[src/rtl/shared_intf_arb_pkg.sv]
// -----------------------------------------------------------------------------
// shared_intf_arb_pkg
// Shared types and helpers for the shared x/y/z interface arbiter.
//   arb_state_e : arbiter FSM states (IDLE, OWN, TURN)
//   rr_pick_t   : result of a round-robin pick (found flag + winner index)
//   rr_pick()   : round-robin search over up to MAX_REQ requesters
// -----------------------------------------------------------------------------
package shared_intf_arb_pkg;

    localparam int MAX_REQ = 8;
    localparam int IDX_W   = 3;

    typedef enum logic [1:0] {
        IDLE = 2'd0,
        OWN  = 2'd1,
        TURN = 2'd2
    } arb_state_e;

    typedef struct packed {
        logic             found;
        logic [IDX_W-1:0] idx;
    } rr_pick_t;

    // First set request at or above ptr, wrapping modulo n_req. Only the
    // low n_req bits of req are considered; ptr must be below n_req.
    function automatic rr_pick_t rr_pick(
        input logic [MAX_REQ-1:0] req,
        input logic [IDX_W-1:0]   ptr,
        input int unsigned        n_req
    );
        rr_pick_t    res;
        int unsigned cand;
        res.found = 1'b0;
        res.idx   = {IDX_W{1'b0}};
        for (int unsigned off = 32'd0; off < MAX_REQ; off++) begin
            // ptr + off stays below 2*n_req, so one subtraction wraps it
            cand = 32'(ptr) + off;
            if (cand >= n_req) begin
                cand = cand - n_req;
            end else begin
                cand = cand;
            end
            if ((off < n_req) && !res.found && req[cand[IDX_W-1:0]]) begin
                res.found = 1'b1;
                res.idx   = cand[IDX_W-1:0];
            end else begin
                res = res;
            end
        end
        return res;
    endfunction

endpackage

[src/rtl/shared_intf_arbiter_rr_prio_pick.sv]
// -----------------------------------------------------------------------------
// rr_prio_pick
// Combinational round-robin picker.
//   req   : per-requester request vector
//   ptr   : index holding highest priority this round
//   idx   : index of the winning requester (valid when found)
//   found : at least one request is set
// -----------------------------------------------------------------------------
module rr_prio_pick
    import shared_intf_arb_pkg::*;
#(
    parameter int N_REQ = 3
) (
    input  logic [N_REQ-1:0]         req,
    input  logic [$clog2(N_REQ)-1:0] ptr,
    output logic [$clog2(N_REQ)-1:0] idx,
    output logic                     found
);

    localparam int OW = $clog2(N_REQ);

    logic [MAX_REQ-1:0] req_ext_s;
    logic [IDX_W-1:0]   ptr_ext_s;
    rr_pick_t           pick_s;

    // Widen to the package helper's fixed width and run the search
    always_comb begin
        req_ext_s = MAX_REQ'(req);
        ptr_ext_s = IDX_W'(ptr);
        pick_s    = rr_pick(req_ext_s, ptr_ext_s, N_REQ);
    end

    assign idx   = OW'(pick_s.idx);
    assign found = pick_s.found;

endmodule

[src/rtl/shared_intf_arbiter.sv]
// -----------------------------------------------------------------------------
// shared_intf_arbiter
// Round-robin arbiter sharing one x/y/z interface among N_REQ requesters.
// A grant lasts until the owner drops its request, signals its last beat, or
// has held the interface for MAX_HOLD cycles; TURN_CYC idle cycles follow
// every grant before the next arbitration.
//   i_clk, i_srst          : clock, synchronous active-high reset
//   i_req, i_last          : per-requester request level / end-of-burst
//   i_x, i_y, i_z          : per-requester data, requester k at [k*DATA_W +: DATA_W]
//   o_gnt, o_owner         : registered one-hot grant and owner index
//   o_valid, o_x/o_y/o_z   : shared interface (driven only by a requesting owner)
//   o_timeout              : one-cycle pulse when a grant is cut by MAX_HOLD
// -----------------------------------------------------------------------------
module shared_intf_arbiter
    import shared_intf_arb_pkg::*;
#(
    parameter int N_REQ    = 3,
    parameter int DATA_W   = 8,
    parameter int MAX_HOLD = 16,
    parameter int TURN_CYC = 1
) (
    input  logic                      i_clk,
    input  logic                      i_srst,
    input  logic [N_REQ-1:0]          i_req,
    input  logic [N_REQ-1:0]          i_last,
    input  logic [N_REQ*DATA_W-1:0]   i_x,
    input  logic [N_REQ*DATA_W-1:0]   i_y,
    input  logic [N_REQ*DATA_W-1:0]   i_z,
    output logic [N_REQ-1:0]          o_gnt,
    output logic [$clog2(N_REQ)-1:0]  o_owner,
    output logic                      o_valid,
    output logic [DATA_W-1:0]         o_x,
    output logic [DATA_W-1:0]         o_y,
    output logic [DATA_W-1:0]         o_z,
    output logic                      o_timeout
);

    localparam int OW     = $clog2(N_REQ);
    localparam int HOLD_W = $clog2(MAX_HOLD + 1);
    localparam int TURN_W = $clog2(TURN_CYC + 1);

    localparam logic [OW-1:0]     OWNER_MAX = OW'(N_REQ - 1);
    localparam logic [OW-1:0]     OWNER_ONE = OW'(1);
    localparam logic [OW-1:0]     OWNER_ZRO = OW'(0);
    localparam logic [HOLD_W-1:0] HOLD_LAST = HOLD_W'(MAX_HOLD - 1);
    localparam logic [HOLD_W-1:0] HOLD_ONE  = HOLD_W'(1);
    localparam logic [HOLD_W-1:0] HOLD_ZRO  = HOLD_W'(0);
    localparam logic [TURN_W-1:0] TURN_LAST = TURN_W'(TURN_CYC - 1);
    localparam logic [TURN_W-1:0] TURN_ONE  = TURN_W'(1);
    localparam logic [TURN_W-1:0] TURN_ZRO  = TURN_W'(0);
    localparam logic [N_REQ-1:0]  GNT_ZRO   = {N_REQ{1'b0}};
    localparam logic [DATA_W-1:0] DATA_ZRO  = {DATA_W{1'b0}};

    arb_state_e          state_r,    state_nxt_s;
    logic [N_REQ-1:0]    gnt_r,      gnt_nxt_s;
    logic [OW-1:0]       owner_r,    owner_nxt_s;
    logic [OW-1:0]       ptr_r,      ptr_nxt_s;
    logic [HOLD_W-1:0]   hold_cnt_r, hold_cnt_nxt_s;
    logic [TURN_W-1:0]   turn_cnt_r, turn_cnt_nxt_s;
    logic                timeout_r,  timeout_nxt_s;

    logic [OW-1:0]       pick_idx_s;
    logic                pick_found_s;
    logic [N_REQ-1:0]    pick_oh_s;
    logic                owner_req_s;
    logic                owner_last_s;
    logic                last_beat_s;
    logic                hold_hit_s;
    logic                release_s;
    logic                valid_s;
    logic [DATA_W-1:0]   x_sel_s, y_sel_s, z_sel_s;

    rr_prio_pick #(
        .N_REQ (N_REQ)
    ) u_pick (
        .req   (i_req),
        .ptr   (ptr_r),
        .idx   (pick_idx_s),
        .found (pick_found_s)
    );

    // One-hot form of the arbitration winner
    always_comb begin
        pick_oh_s = GNT_ZRO;
        for (int k = 0; k < N_REQ; k++) begin
            pick_oh_s[k] = pick_found_s && (pick_idx_s == OW'(k));
        end
    end

    // Owner view of the request lines; gnt_r is zero outside OWN, so these
    // are inactive in IDLE and TURN without an explicit state check
    always_comb begin
        owner_req_s  = |(i_req & gnt_r);
        owner_last_s = |(i_last & gnt_r);
        last_beat_s  = owner_req_s && owner_last_s;
        hold_hit_s   = (hold_cnt_r == HOLD_LAST);
        release_s    = !owner_req_s || last_beat_s || hold_hit_s;
        valid_s      = (state_r == OWN) && owner_req_s;
    end

    // AND-OR data mux selected by the registered one-hot grant
    always_comb begin
        x_sel_s = DATA_ZRO;
        y_sel_s = DATA_ZRO;
        z_sel_s = DATA_ZRO;
        for (int k = 0; k < N_REQ; k++) begin
            x_sel_s = x_sel_s | (i_x[k*DATA_W +: DATA_W] & {DATA_W{gnt_r[k]}});
            y_sel_s = y_sel_s | (i_y[k*DATA_W +: DATA_W] & {DATA_W{gnt_r[k]}});
            z_sel_s = z_sel_s | (i_z[k*DATA_W +: DATA_W] & {DATA_W{gnt_r[k]}});
        end
    end

    // Arbiter next-state, grant, pointer and counter logic
    always_comb begin
        state_nxt_s    = state_r;
        gnt_nxt_s      = gnt_r;
        owner_nxt_s    = owner_r;
        ptr_nxt_s      = ptr_r;
        hold_cnt_nxt_s = hold_cnt_r;
        turn_cnt_nxt_s = turn_cnt_r;
        timeout_nxt_s  = 1'b0;
        case (state_r)
            IDLE: begin
                if (pick_found_s) begin
                    state_nxt_s    = OWN;
                    gnt_nxt_s      = pick_oh_s;
                    owner_nxt_s    = pick_idx_s;
                    hold_cnt_nxt_s = HOLD_ZRO;
                end else begin
                    state_nxt_s    = IDLE;
                end
            end
            OWN: begin
                hold_cnt_nxt_s = hold_cnt_r + HOLD_ONE;
                if (release_s) begin
                    state_nxt_s    = TURN;
                    gnt_nxt_s      = GNT_ZRO;
                    turn_cnt_nxt_s = TURN_ZRO;
                    // Released owner takes lowest priority next round
                    if (owner_r == OWNER_MAX) begin
                        ptr_nxt_s = OWNER_ZRO;
                    end else begin
                        ptr_nxt_s = owner_r + OWNER_ONE;
                    end
                    // Only a hold-limit cut of a still-active, non-final beat
                    // counts as a timeout
                    timeout_nxt_s  = hold_hit_s && owner_req_s && !owner_last_s;
                end else begin
                    state_nxt_s    = OWN;
                end
            end
            TURN: begin
                if (turn_cnt_r == TURN_LAST) begin
                    state_nxt_s    = IDLE;
                end else begin
                    turn_cnt_nxt_s = turn_cnt_r + TURN_ONE;
                end
            end
            default: begin
                state_nxt_s = IDLE;
                gnt_nxt_s   = GNT_ZRO;
            end
        endcase
    end

    // State and output registers with synchronous reset
    always_ff @(posedge i_clk) begin
        if (i_srst) begin
            state_r    <= IDLE;
            gnt_r      <= GNT_ZRO;
            owner_r    <= OWNER_ZRO;
            ptr_r      <= OWNER_ZRO;
            hold_cnt_r <= HOLD_ZRO;
            turn_cnt_r <= TURN_ZRO;
            timeout_r  <= 1'b0;
        end else begin
            state_r    <= state_nxt_s;
            gnt_r      <= gnt_nxt_s;
            owner_r    <= owner_nxt_s;
            ptr_r      <= ptr_nxt_s;
            hold_cnt_r <= hold_cnt_nxt_s;
            turn_cnt_r <= turn_cnt_nxt_s;
            timeout_r  <= timeout_nxt_s;
        end
    end

    assign o_gnt     = gnt_r;
    assign o_owner   = owner_r;
    assign o_timeout = timeout_r;
    assign o_valid   = valid_s;
    assign o_x       = valid_s ? x_sel_s : DATA_ZRO;
    assign o_y       = valid_s ? y_sel_s : DATA_ZRO;
    assign o_z       = valid_s ? z_sel_s : DATA_ZRO;

endmodule
[config.mk]
export PLATFORM = ihp-sg13g2
export DESIGN_NAME = shared_intf_arbiter
export DESIGN_NICKNAME = d
export VERILOG_FILES = /design/src/rtl/shared_intf_arb_pkg.sv /design/src/rtl/shared_intf_arbiter_rr_prio_pick.sv /design/src/rtl/shared_intf_arbiter.sv
export SDC_FILE = /design/constraint.sdc
export NUM_CORES = 1
export LEC_CHECK = 0
export BUFFER_PORTS_ARGS = -buffer_cell sg13g2_buf_1
export CAP_MARGIN = 40
export CORE_MARGIN = 35
export CORE_UTILIZATION = 32
export DETAILED_ROUTE_END_ITERATION = 6
export GPL_ROUTABILITY_DRIVEN = 0
export SYNTH_ARGS = -nofsm -noshare
export SYNTH_HDL_FRONTEND = slang
export SYNTH_SLANG_ARGS = --single-unit
[constraint.sdc]
create_clock -name i_clk -period 1.2 [get_ports i_clk]
set_input_delay 0.24 -clock i_clk [delete_from_list [all_inputs] [get_ports i_clk]]
set_output_delay 0.24 -clock i_clk [all_outputs]
set_load 0.02 [all_outputs]
[ihp-sg13g2_excerpts/config.mk]
# From ihp-sg13g2/config.mk (excerpt)
# The design's config.mk overrides what is set with ?=.
export DONT_USE_CELLS += \
sg13g2_lgcp_1 \
sg13g2_sighold \
sg13g2_slgcp_1 \
sg13g2_dfrbp_2
export CORE_MARGIN ?= 17.5
export PLACE_DENSITY ?= 0.65
export MIN_ROUTING_LAYER    ?= Metal2
export MAX_ROUTING_LAYER    ?= Metal5
[ihp-sg13g2_excerpts/tech.lef]
# From ihp-sg13g2/lef/sg13g2_tech.lef (excerpt)
LAYER Metal1
  TYPE ROUTING ;
  DIRECTION HORIZONTAL ;
  PITCH 0.42 ;
  WIDTH 0.16 ;
END Metal1
LAYER Metal2
  TYPE ROUTING ;
  DIRECTION VERTICAL ;
  PITCH 0.48 ;
  WIDTH 0.20 ;
END Metal2
LAYER Metal3
  TYPE ROUTING ;
  DIRECTION HORIZONTAL ;
  PITCH 0.42 ;
  WIDTH 0.20 ;
END Metal3
LAYER Metal4
  TYPE ROUTING ;
  DIRECTION VERTICAL ;
  PITCH 0.48 ;
  WIDTH 0.20 ;
END Metal4
LAYER Metal5
  TYPE ROUTING ;
  DIRECTION HORIZONTAL ;
  PITCH 0.42 ;
  WIDTH 0.20 ;
END Metal5
# From ihp-sg13g2/lef/sg13g2_stdcell.lef (excerpt)
SITE CoreSite
  CLASS CORE ;
  SIZE 0.48 BY 3.78 ;
END CoreSite
[ihp-sg13g2_excerpts/setRC.tcl]
# From ihp-sg13g2/setRC.tcl (excerpt)
# kohm/um and pF/um, for estimates until the routed wires are extracted.
set_layer_rc -layer Metal2 -resistance 2.53519E-03 -capacitance 1.69121E-04
set_layer_rc -layer Metal3 -resistance 1.54329E-03 -capacitance 1.82832E-04
set_layer_rc -layer Metal4 -resistance 6.31424E-04 -capacitance 1.66454E-04
set_layer_rc -layer Metal5 -resistance 6.84051E-04 -capacitance 8.57431E-05
set_wire_rc -signal -resistance 2.07259E-03 -capacitance 1.73072E-04
set_wire_rc -clock -resistance 2.48603E-03 -capacitance 1.44812E-04
[ihp-sg13g2_excerpts/cells.lib]
/* Parts of the Liberty data used for synthesis and timing (excerpt, values as in the source).
   Cells: for some kinds of gate, the type with the most instances after synthesis of the first run.
   It also covers part of the worst setup path after synthesis of the first run. Some of that path's
   arcs have their delay table, with only the index points near the path's slews and loads. Where
   several tables fit an arc's edges, the slowest sets its delay; tables that set no delay on this
   path are left out. Further tables are examples, with their first few index points only. Other
   cells, attributes and tables are omitted. */
/* ihp-sg13g2/lib/sg13g2_stdcell_typ_1p20V_25C.lib */
library (sg13g2_stdcell_typ_1p20V_25C) {
  delay_model : table_lookup;
  capacitive_load_unit (1,pf);
  leakage_power_unit : "1pW";
  time_unit : "1ns";
  voltage_unit : "1V";
  nom_temperature : 25;
  nom_voltage : 1.2;
  operating_conditions (sg13g2_stdcell_typ_1p20V_25C) {
    process : 1;
    temperature : 25;
    voltage : 1.2;
  }
  lu_table_template (TIMING_DELAY_7x7ds1) {
    variable_1 : input_net_transition;
    variable_2 : total_output_net_capacitance;
  }
  power_lut_template (passive_POWER_7x1ds1) {
    variable_1 : input_transition_time;
  }
  cell (sg13g2_a21oi_1) {
    area : 9.072;
    cell_leakage_power : 114.477;
    pin (Y) {
      direction : "output";
      function : "!((A1*A2)+B1)";
      timing () {
        related_pin : "B1";
        timing_sense : negative_unate;
        timing_type : combinational;
        when : "(A1 * !A2)";
        cell_rise (TIMING_DELAY_7x7ds1) {
          index_1 ("0.0186, 0.0966");
          index_2 ("0.001, 0.0234");
          values ( \
            "0.0442518, 0.177882", \
            "0.0714742, 0.213119" \
          );
        }
      }
    }
    pin (A1) {
      direction : "input";
      capacitance : 0.00301392;
    }
    pin (A2) {
      direction : "input";
      capacitance : 0.00304949;
    }
    pin (B1) {
      direction : "input";
      capacitance : 0.00287829;
    }
  }
  cell (sg13g2_buf_2) {
    area : 9.072;
    pin (X) {
      direction : "output";
      function : "A";
      timing () {
        related_pin : "A";
        timing_sense : positive_unate;
        timing_type : combinational;
        cell_fall (TIMING_DELAY_7x7ds1) {
          index_1 ("0.0966, 0.174");
          index_2 ("0.001, 0.0468");
          values ( \
            "0.0973287, 0.160149", \
            "0.121182, 0.185907" \
          );
        }
      }
    }
    pin (A) {
      direction : "input";
      capacitance : 0.00261926;
    }
  }
  cell (sg13g2_dfrbpq_1) {
    area : 48.9888;
    cell_leakage_power : 510.516;
    pin (Q) {
      direction : "output";
      function : "IQ";
      timing () {
        related_pin : "CLK";
        timing_sense : non_unate;
        timing_type : rising_edge;
        cell_rise (TIMING_DELAY_7x7ds1) {
          index_1 ("0.0186, 0.0966, 0.174");
          index_2 ("0.0234, 0.039, 0.0648");
          values ( \
            "0.221556, 0.264872, 0.336742", \
            "0.259702, 0.303134, 0.374646", \
            "0.28525, 0.328671, 0.400172" \
          );
        }
      }
    }
    pin (CLK) {
      direction : "input";
      capacitance : 0.00276968;
      internal_power () {
        rise_power (passive_POWER_7x1ds1) {
          index_1 ("0.0186, 0.0966, 0.174");
          values ( \
            "0.0110468, 0.0106605, 0.0106869" \
          );
        }
      }
    }
    pin (D) {
      direction : "input";
      capacitance : 0.00141962;
    }
    pin (RESET_B) {
      direction : "input";
      capacitance : 0.00508666;
    }
    ff (IQ,IQN) {
      clear : "RESET_B'";
      clocked_on : "CLK";
      next_state : "D";
    }
  }
  cell (sg13g2_inv_1) {
    area : 5.4432;
    pin (Y) {
      direction : "output";
      function : "!(A)";
      timing () {
        related_pin : "A";
        timing_sense : negative_unate;
        timing_type : combinational;
        cell_fall (TIMING_DELAY_7x7ds1) {
          index_1 ("0.0186, 0.0966");
          index_2 ("0.001, 0.0234");
          values ( \
            "0.0198838, 0.0721482", \
            "0.0396842, 0.11785" \
          );
        }
      }
    }
    pin (A) {
      direction : "input";
      capacitance : 0.00286745;
    }
  }
  cell (sg13g2_nand2_1) {
    area : 7.2576;
    cell_leakage_power : 81.2456;
    pin (Y) {
      direction : "output";
      function : "!(A*B)";
      timing () {
        related_pin : "B";
        timing_sense : negative_unate;
        timing_type : combinational;
        cell_fall (TIMING_DELAY_7x7ds1) {
          index_1 ("0.0186, 0.0966, 0.174");
          index_2 ("0.001, 0.0234, 0.039");
          values ( \
            "0.0350609, 0.128175, 0.191859", \
            "0.0596944, 0.16506, 0.229528", \
            "0.0739712, 0.196359, 0.264002" \
          );
        }
      }
    }
    pin (A) {
      direction : "input";
      capacitance : 0.00288593;
    }
    pin (B) {
      direction : "input";
      capacitance : 0.00297812;
    }
  }
  cell (sg13g2_o21ai_1) {
    area : 9.072;
    pin (Y) {
      direction : "output";
      function : "!((A1+A2)*B1)";
      timing () {
        related_pin : "A1";
        timing_sense : negative_unate;
        timing_type : combinational;
        cell_rise (TIMING_DELAY_7x7ds1) {
          index_1 ("0.0186, 0.0966");
          index_2 ("0.001, 0.0234");
          values ( \
            "0.0668415, 0.223627", \
            "0.0953483, 0.256032" \
          );
        }
      }
    }
    pin (A1) {
      direction : "input";
      capacitance : 0.00337155;
    }
    pin (A2) {
      direction : "input";
      capacitance : 0.0033406;
    }
    pin (B1) {
      direction : "input";
      capacitance : 0.00320963;
    }
  }
}
-- Word level (Yosys, flattened, before mapping)
Index checks and enable logic that the tools add are counted.
- register bits after elaboration: 16
- word-level logic and storage cells: 105
- add/sub/neg operators: 8
- magnitude comparators: 6
- eq/ne operators: 9
- multiplexer cells: 28
- bitwise operators: 20
- reduce and logical (&&, ||, !) cells: 27
- operator list (cell ; count):
    AND 8 bit ; 9
    greater-or-equal comparator 32 x 2 -> 1 bit, second input constant ; 2
    bitwise OR 8 bit ; 6
    two-way mux 8 bit ; 3
    two-way mux 3 bit ; 5
    < comparator 3 x 4 -> 1 bit, second input constant ; 3
    two-way mux 4 bit ; 3
    case mux 5 bit (2 select lines) ; 1
    binary-select mux 1 bit (select 3 bit) ; 3
    logical AND 1 bit ; 9
    case mux 3 bit (3 select lines) ; 1
    OR reduction 3 bit ; 3
    AND reduction 2 bit ; 4
    AND 3 bit ; 2
    equality test 2 bit, second input constant ; 3
    two-way mux 1 bit ; 6
    two-way mux 2 bit ; 3
    case mux 2 bit (3 select lines) ; 1
    subtractor 3 x 2 -> 3 bit, second input constant ; 2
    adder 5 x 1 -> 5 bit, second input constant ; 1
    equality test 5 x 4 -> 1 bit, second input constant ; 1
    two-way mux 5 bit ; 1
    equality test 2 x 1 -> 1 bit, second input constant ; 2
    logical NOT 1 bit ; 4
    14 further kinds ; 20

-- Depth between registers and ports, before layout
Gate-level depths: netlist of the first run.
- depth after elaboration: 15
- depth in mapped cells: 6
- depth with buffers taken out: 5

-- Cells and area by module
Synthesis of the first run repeated with hierarchy kept, for this count alone.
- cell total of the unflattened synthesis: 185
- area total of the unflattened synthesis: 2324.9 um^2
- by module, submodules not included (module ; instances ; cells an instance ; area an instance (um^2)):
    shared_intf_arbiter ; 1 ; 175 ; 2225.1
    rr_prio_pick ; 1 ; 10 ; 99.8

-- Worst setup path before layout of the first run
OpenSTA, ideal clock, no wires.
- path type: flip-flop to output port
- from: register gnt_r[0] (netlist: o_gnt[0])
- to: output o_y[5]
- arrival: 1.009 ns
- data required time: 0.960 ns
- slack: -0.049 ns
- cell stages (with the launch flop): 7
- path buffers: 2
- cells stage by stage: dfrbpq_1 buf_8 inv_1 o21ai_1 nand2_1 buf_2 a21oi_1
- longest elaborated chain between the ends: 4
- elaborated cells on any way between the ends: 7
- classes of those cells: mux: 1; bitwise: 4; reduce/logical: 2
- ends and longest elaborated chain (item ; RTL line ; source):
    start: declaration ; shared_intf_arbiter.sv:55 ; logic [N_REQ-1:0] gnt_r, gnt_nxt_s;
    start signal: assignment ; shared_intf_arbiter.sv:178 ; gnt_r <= gnt_nxt_s;
    AND 8 bit / AND 3 bit (equally long branches) ; shared_intf_arbiter.sv:108, shared_intf_arbiter.sv:93 ;
    bitwise OR 8 bit / OR reduction 3 bit (equally long branches) ; shared_intf_arbiter.sv:108, shared_intf_arbiter.sv:93 ;
    bitwise OR 8 bit / logical AND 1 bit (equally long branches) ; shared_intf_arbiter.sv:108, shared_intf_arbiter.sv:98 ;
    two-way mux 8 bit (*) ; shared_intf_arbiter.sv:192 ; assign o_y = valid_s ? y_sel_s : DATA_ZRO;
    end: declaration ; shared_intf_arbiter.sv:33 ; output logic [DATA_W-1:0] o_y,
Every way passes the cells marked *; elsewhere a longest branch is shown, timed or not.

-- Final worst setup path of the first run
- from: register gnt_r[0] (netlist: o_gnt[0])
- to: output o_y[4]
The elaborated chain is that of the path after synthesis.

-- The excerpt's cells in the synthesized netlist of the first run
- cells by type (cell ; count ; area of all instances (um^2)):
    a21oi_1 ; 30 ; 272.2
    nand2_1 ; 28 ; 203.2
    dfrbpq_1 ; 15 ; 734.8
    o21ai_1 ; 8 ; 72.6
    inv_1 ; 6 ; 32.7
    buf_2 ; 2 ; 18.1
    types not in the excerpt (19) ; 86 ; 902.6
    all cells ; 175 ; 2236.2

-- Slew, load and delay along the worst setup path after synthesis of the first run
OpenSTA, ideal clock, no wires.
- path type: flip-flop to output port
- clock arrival at the launching flip-flop: 0.0000 ns
- arcs (cell ; pins ; transitions ; slew at the input (ns) ; fanout ; output load (pF) ; arc delay (ns)):
    dfrbpq_1 ; CLK -> Q ; rise -> rise ; 0.0000 ; 2 ; 0.0287 ; 0.2272
    buf_8 ; A -> X ; rise -> rise ; 0.1244 ; 9 ; 0.0258 ; 0.1125
    inv_1 ; A -> Y ; rise -> fall ; 0.0312 ; 2 ; 0.0058 ; 0.0353
    o21ai_1 ; A1 -> Y ; fall -> rise ; 0.0267 ; 4 ; 0.0118 ; 0.1459
    nand2_1 ; B -> Y ; rise -> fall ; 0.1515 ; 7 ; 0.0192 ; 0.1652
    buf_2 ; A -> X ; fall -> fall ; 0.1396 ; 10 ; 0.0281 ; 0.1484
    a21oi_1 ; B1 -> Y ; fall -> rise ; 0.0579 ; 1 ; 0.0200 ; 0.1747
- arrival: 1.0092 ns
- data required time: 0.9600 ns
- slack: -0.0492 ns

==> flow_summary.json, run 1 <==
{
  "status": "finished, violations left",
  "violations": "setup timing",
  "final_area_um2": 3980,
  "finClkSkew_ns": 0.00444,
  "required_ns": 0.96,
  "clock_latency_ns": 0.18,
  "hpwl_um": 8090,
  "cts_tree": "done",
  "drtIter0Drc": 98,
  "cts-buffers-inserted": 5,
  "critPathCaptureType": "output port",
  "tightest_slew_ns": 0.199,
  "antenna_found_initial": 0,
  "netlist_area_um2": 2240,
  "synthTopCellsByCount": "30 x a21oi_1, 28 x nand2_1, 26 x a22oi_1",
  "fmax_mhz": 813,
  "placementRows": 21,
  "tap_cells": 0,
  "n_antenna_cell": 0,
  "drcViolationCount": 0,
  "period_needed_ns": 1.23,
  "synthFlopType": "dfrbpq_1",
  "synth_most_common_cell": "a21oi_1",
  "fin_ws_ns": -0.0298,
  "crit_path_start_kind": "flip-flop",
  "rsz0062_at_grt": "yes",
  "synthTopCellsByArea": "dfrbpq_1 33%, a22oi_1 13%, a21oi_1 12%, nand2_1 9.1%, o21ai_1 3.2%",
  "fin_crit_sh": 1.02,
  "synth_top_area_share": 0.329,
  "yosysSeqAreaShare": 0.329,
  "criticalPathCategory": "reg -> out",
  "dr_total_vias": 1761,
  "postSynthCellCount": 175,
  "cts.sinks": 15,
  "final-setup-viol-count": 23,
  "hold_viol_final": 0,
  "min_from": "i_srst",
  "ctsHoldBuffers": 0,
  "drv_slew": 0,
  "place_ws_ns": -0.0469,
  "ant_nets": 0,
  "grt_max_degree": 9,
  "die_h_um": 154,
  "htree_num_levels": 2,
  "avgViaCountPerCell": 5.39,
  "power_density_nw_per_um2": 356,
  "ir_drop_v": 0.00713,
  "fanout_violations": 0,
  "fin_total_pwr_mw": 1.42,
  "first_pass_iters": 4,
  "core_um2": 6630,
  "io_buffers": 110,
  "gr-total-overflow": 0,
  "nets": 408,
  "synth.avg_cell_area_um2": 12.8,
  "fp.dieArea_um2": 23600,
  "root_buffer": "buf_4",
  "area_delta_synth_final_pct": 77.7,
  "clockBufferDepth": 2,
  "maxCapViolCount": 0,
  "wl_um": 9980,
  "initial_core_util": 0.337,
  "yosys_warnings": 1,
  "clk_pin_slew_worst_paths_ns": 0.04,
  "ys_seq_elements": 15,
  "grt_pass1_vias": 1727,
  "wl_per_cell_um": 30.5,
  "synth_top_cell_by_area": "dfrbpq_1",
  "worstPathArrival_ns": 0.99,
  "startpoint": "o_gnt[0]",
  "p_leak_nw": 198,
  "path_max_fanout": 8,
  "netlist-cell-type-count": 25,
  "ios": 111,
  "drive_gt1_frac": 0.220,
  "die_w_um": 154,
  "grt_usage": 0.0507,
  "max-slew-margin-rel": 0.921,
  "grt_pass1_wl_um": 12900,
  "placed_area_um2": 3240,
  "hp-class": "in -> reg",
  "r2r_start": "o_gnt[1]"
}
## cell type report
class,instances,area [µm²]
fill,365,2650
timing repair buffer,144,1570
multi-input combinational,141,1450
sequential,15,735
tie,15,109
clock buffer,5,72.6
inverter,6,36.3
clock inverter,1,5.44
## where the power goes
group,internal [mW],switching (mW)
Sequential,0.718,0.0156
Combinational,0.195,0.216
Clock,0.155,0.117
Total,1.07,0.348
## worst paths after layout
| check | cells after the start | endpoint | slack, ns |
|---|---|---|---|
| worst min-delay path | 2 | hold_cnt_r[2] | 0.28 |
| worst max-delay path | 7 | o_y[4] | -0.03 |
| worst max register to register | 7 | o_gnt[0] | 0.07 |
| worst min register to register | 2 | hold_cnt_r[1] | 0.32 |
## cell usage in the layout (no fill, tap or decap), drive strengths merged, types with 2 or more instances in the layout
| cell type | netlist | routed |
|---|---|---|
| nand2b | 6 | 6 |
| inv | 6 | 7 |
| nand4 | 3 | 3 |
| buf | 12 | 149 |
| a21oi | 30 | 30 |
| or2 | 2 | 2 |
| nand3b | 3 | 3 |
| and2 | 5 | 5 |
| tiehi | 1 | 15 |
| o21ai | 8 | 8 |
| dfrbpq | 15 | 15 |
| a21o | 4 | 4 |
| a22oi | 26 | 26 |
| nand2 | 28 | 28 |
| nand3 | 4 | 4 |
| nor2b | 6 | 6 |
| nor3 | 5 | 5 |
| nor2 | 6 | 6 |
## per-stage QoR
stage,hold WS [ns],util,TNS [ns],instances
CTS,0.277,0.534,-0.0620,323
global placement,0.310,0.488,-0.162,316
global route,0.282,0.600,-1.72,327
finish,0.280,0.600,-0.352,327
detailed placement,0.307,0.488,-0.806,316
floorplan,0.289,-,-0.934,189
## cell families (layout without fill, tap and decap cells)
kind of cell | after synthesis | in the layout | synth area share
other cells | 1 | 15 | 0.00325
buf+inv | 18 | 156 | 0.0771
flops | 15 | 15 | 0.329
xor+xnor | 1 | 1 | 0.00649
compound gates | 69 | 69 | 0.310
simple gates | 70 | 70 | 0.267
mux | 1 | 1 | 0.00811
## routing by layer
metal,wire (µm),track usage,share of wire,vias up
Metal2,5310,0.115,0.53,799
Metal5,0,0,0,-
Metal4,95,0,0.0095,0
Metal3,4570,0.0904,0.46,27
Metal1,-,-,-,935
## what timing repair did
action,in CTS,in global routing
resized for setup,56,38
setup buffers,1,4
endpoints found under the setup margin,25,28
pin swaps,2,2
## registers in the layout, summed over array words and instances (netlist names)
register	flops
ptr_r	2
hold_cnt_r	5
o_gnt	3
o_timeout	1
state_r	2
o_owner	2
## worst max-delay path, cell delays in order, from the launching register on
cell	delay, ns
dfrbpq_1	0.19
inv_2	0.04
o21ai_1	0.13
nand2_2	0.09
buf_8	0.11
buf_16	0.08
a21oi_2	0.08
buf_8	0.10
(Power assumes the default switching activity.)
==> inputs of run 2 (changes only) <==
--- a/config.mk
+++ b/config.mk
@@ -14,3 +14,4 @@
 export SYNTH_ARGS = -nofsm -noshare
 export SYNTH_HDL_FRONTEND = slang
 export SYNTH_SLANG_ARGS = --single-unit
+export TNS_END_PERCENT = 20
==> run 2 against run 1 <==
The flow still finishes with violations (setup timing). Combinational power hardly changed. Clock power hardly changed. Highest routed layer unchanged. Power is essentially flat. Critical path depth stayed put.
==> flow_summary.json, run 2 (synthesis results as in run 1) <==
{
  "r2r_slack_ns": 0.07,
  "clockBufferDepth": 2,
  "post-route-util": 0.601,
  "period_needed_ns": 1.23,
  "rsz0062_at_grt": "yes",
  "placementRows": 21,
  "seq_area_um2": 735,
  "hp-class": "in -> reg",
  "fill_cells": 363,
  "crit_path_start_kind": "flip-flop",
  "place_ws_ns": -0.0469,
  "cts-buffers-inserted": 5,
  "finalSetupTns_ns": -0.419,
  "placed_cells": 316,
  "critPathCaptureType": "output port",
  "htree_num_levels": 2,
  "gr-total-overflow": 0,
  "dr_total_vias": 1737,
  "final_cell_mix": "99 x buf_1, 27 x nand2_1, 26 x a22oi_1, 26 x buf_8, 23 x a21oi_2",
  "hold_viol_final": 0,
  "die_h_um": 154,
  "crit_chain": "inv_2 > o21ai_1 > nand2_2 > buf_8 > buf_16 > a21oi_2 > buf_8",
  "fin_ws_ns": -0.0341,
  "fin_total_pwr_mw": 1.42,
  "fanout_violations": 0,
  "n_antenna_cell": 0,
  "drcViolationCount": 0,
  "max_stage_delay_ns": 0.19,
  "root_buffer": "buf_4",
  "fin_crit_sh": 1.03,
  "violations": "setup timing",
  "crit_top_cell": "buf_8",
  "ant_nets": 0,
  "crit_family": "buffers and inverters",
  "wl_per_cell_um": 30.9,
  "clock_latency_ns": 0.18,
  "grt_max_degree": 9,
  "regMostFlops": "hold_cnt_r",
  "finClkSkew_ns": 0.00458,
  "drive_gt1_frac": 0.225,
  "hpwl_um": 8090,
  "metal3_length_um": 4590,
  "tightest_slew_ns": 0.217,
  "worstPathArrival_ns": 0.99,
  "placed_area_um2": 3240,
  "path_buf_inv": 4,
  "cts.sinks": 15,
  "r2r_start": "o_gnt[0]",
  "wl_metal4_um": 153,
  "wl_um": 10000,
  "initial_core_util": 0.337,
  "tap_cells": 0,
  "startpoint": "o_gnt[0]",
  "clk_pin_slew_worst_paths_ns": 0.04,
  "metal2_length_um": 5270,
  "final_area_um2": 3990,
  "ios": 111,
  "maxCapViolCount": 0,
  "io_buffers": 110,
  "cp_slowest_cell": "dfrbpq_1",
  "area_delta_synth_final_pct": 78.2,
  "path_max_fanout": 8,
  "drtIter0Drc": 125,
  "cts_tree": "done",
  "instances_no_fill": 324,
  "final_common_cell": "buf_1",
  "max-slew-margin-rel": 0.913,
  "worst_hold_slack_ns": 0.280,
  "largest_reg_flops": 5,
  "multi_input_area_um2": 1450,
  "fp.dieArea_um2": 23600,
  "required_ns": 0.96,
  "die_w_um": 154,
  "antenna_found_initial": 0,
  "grt_pass1_wl_um": 12900,
  "fmax_mhz": 810,
  "grt_pass1_vias": 1721,
  "first_pass_iters": 4,
  "drv_slew": 0,
  "final-setup-viol-count": 23,
  "power_density_nw_per_um2": 355,
  "ir_drop_v": 0.00715,
  "nets": 405,
  "grt_usage": 0.0504,
  "core_um2": 6630,
  "avgViaCountPerCell": 5.36,
  "p_leak_nw": 199,
  "status": "finished, violations left",
  "criticalPathCategory": "reg -> out",
  "min_from": "i_srst"
}
==> run 2: cell types whose count changed in the layout (fill, tap and decap cells not counted) <==
cell     delta
buf_1       -3
buf_2       -1
buf_4       +1
a21oi_2     +1
a21oi_1     -1
buf_8       -1
buf_16      +1
==> run 2: metal layers <==
layer	vias up	share of wire	track usage
Metal2	782	0.53	0.113
Metal5	-	0	0
Metal1	929	-	-
Metal3	26	0.46	0.0904
Metal4	0	0.015	0
==> run 2: worst paths after layout <==
check | cells past startpoint | endpoint
setup / recovery | 7 | o_y[4]
setup reg to reg | 5 | ptr_r[1]
hold reg to reg | 2 | hold_cnt_r[1]
hold / removal | 2 | hold_cnt_r[2]
==> run 2: worst reg2reg max path: cells and delay by family, from the launching register on <==
kind,cells,stage delay [ns]
AO/OA/AOI/OAI,3,0.50
flip-flops,1,0.18
buffers and inverters,1,0.12
AND/OR/NAND/NOR,1,0.19
==> run 2: final cells by class <==
cell class,instances,share of cell area
multi-input cells,141,0.364
repair buffers,141,0.396
clock buffers,5,0.0182
flip-flops and latches,15,0.184
tie cells,15,0.0273
inverters,6,0.00910
clock inverters,1,0.00137
==> run 2: report_power, final <==
part	internal, mW	switching [mW]
registers	0.718	0.0158
logic	0.196	0.215
clock network	0.155	0.117
total	1.07	0.347
==> run 2: timing repair <==
item                       CTS  global route
gates resized for setup     53            43
pin swaps                    2             3
hold buffers                 0             0
setup buffers                1             1
cloned                       0             0
setup endpoints to repair   25            28
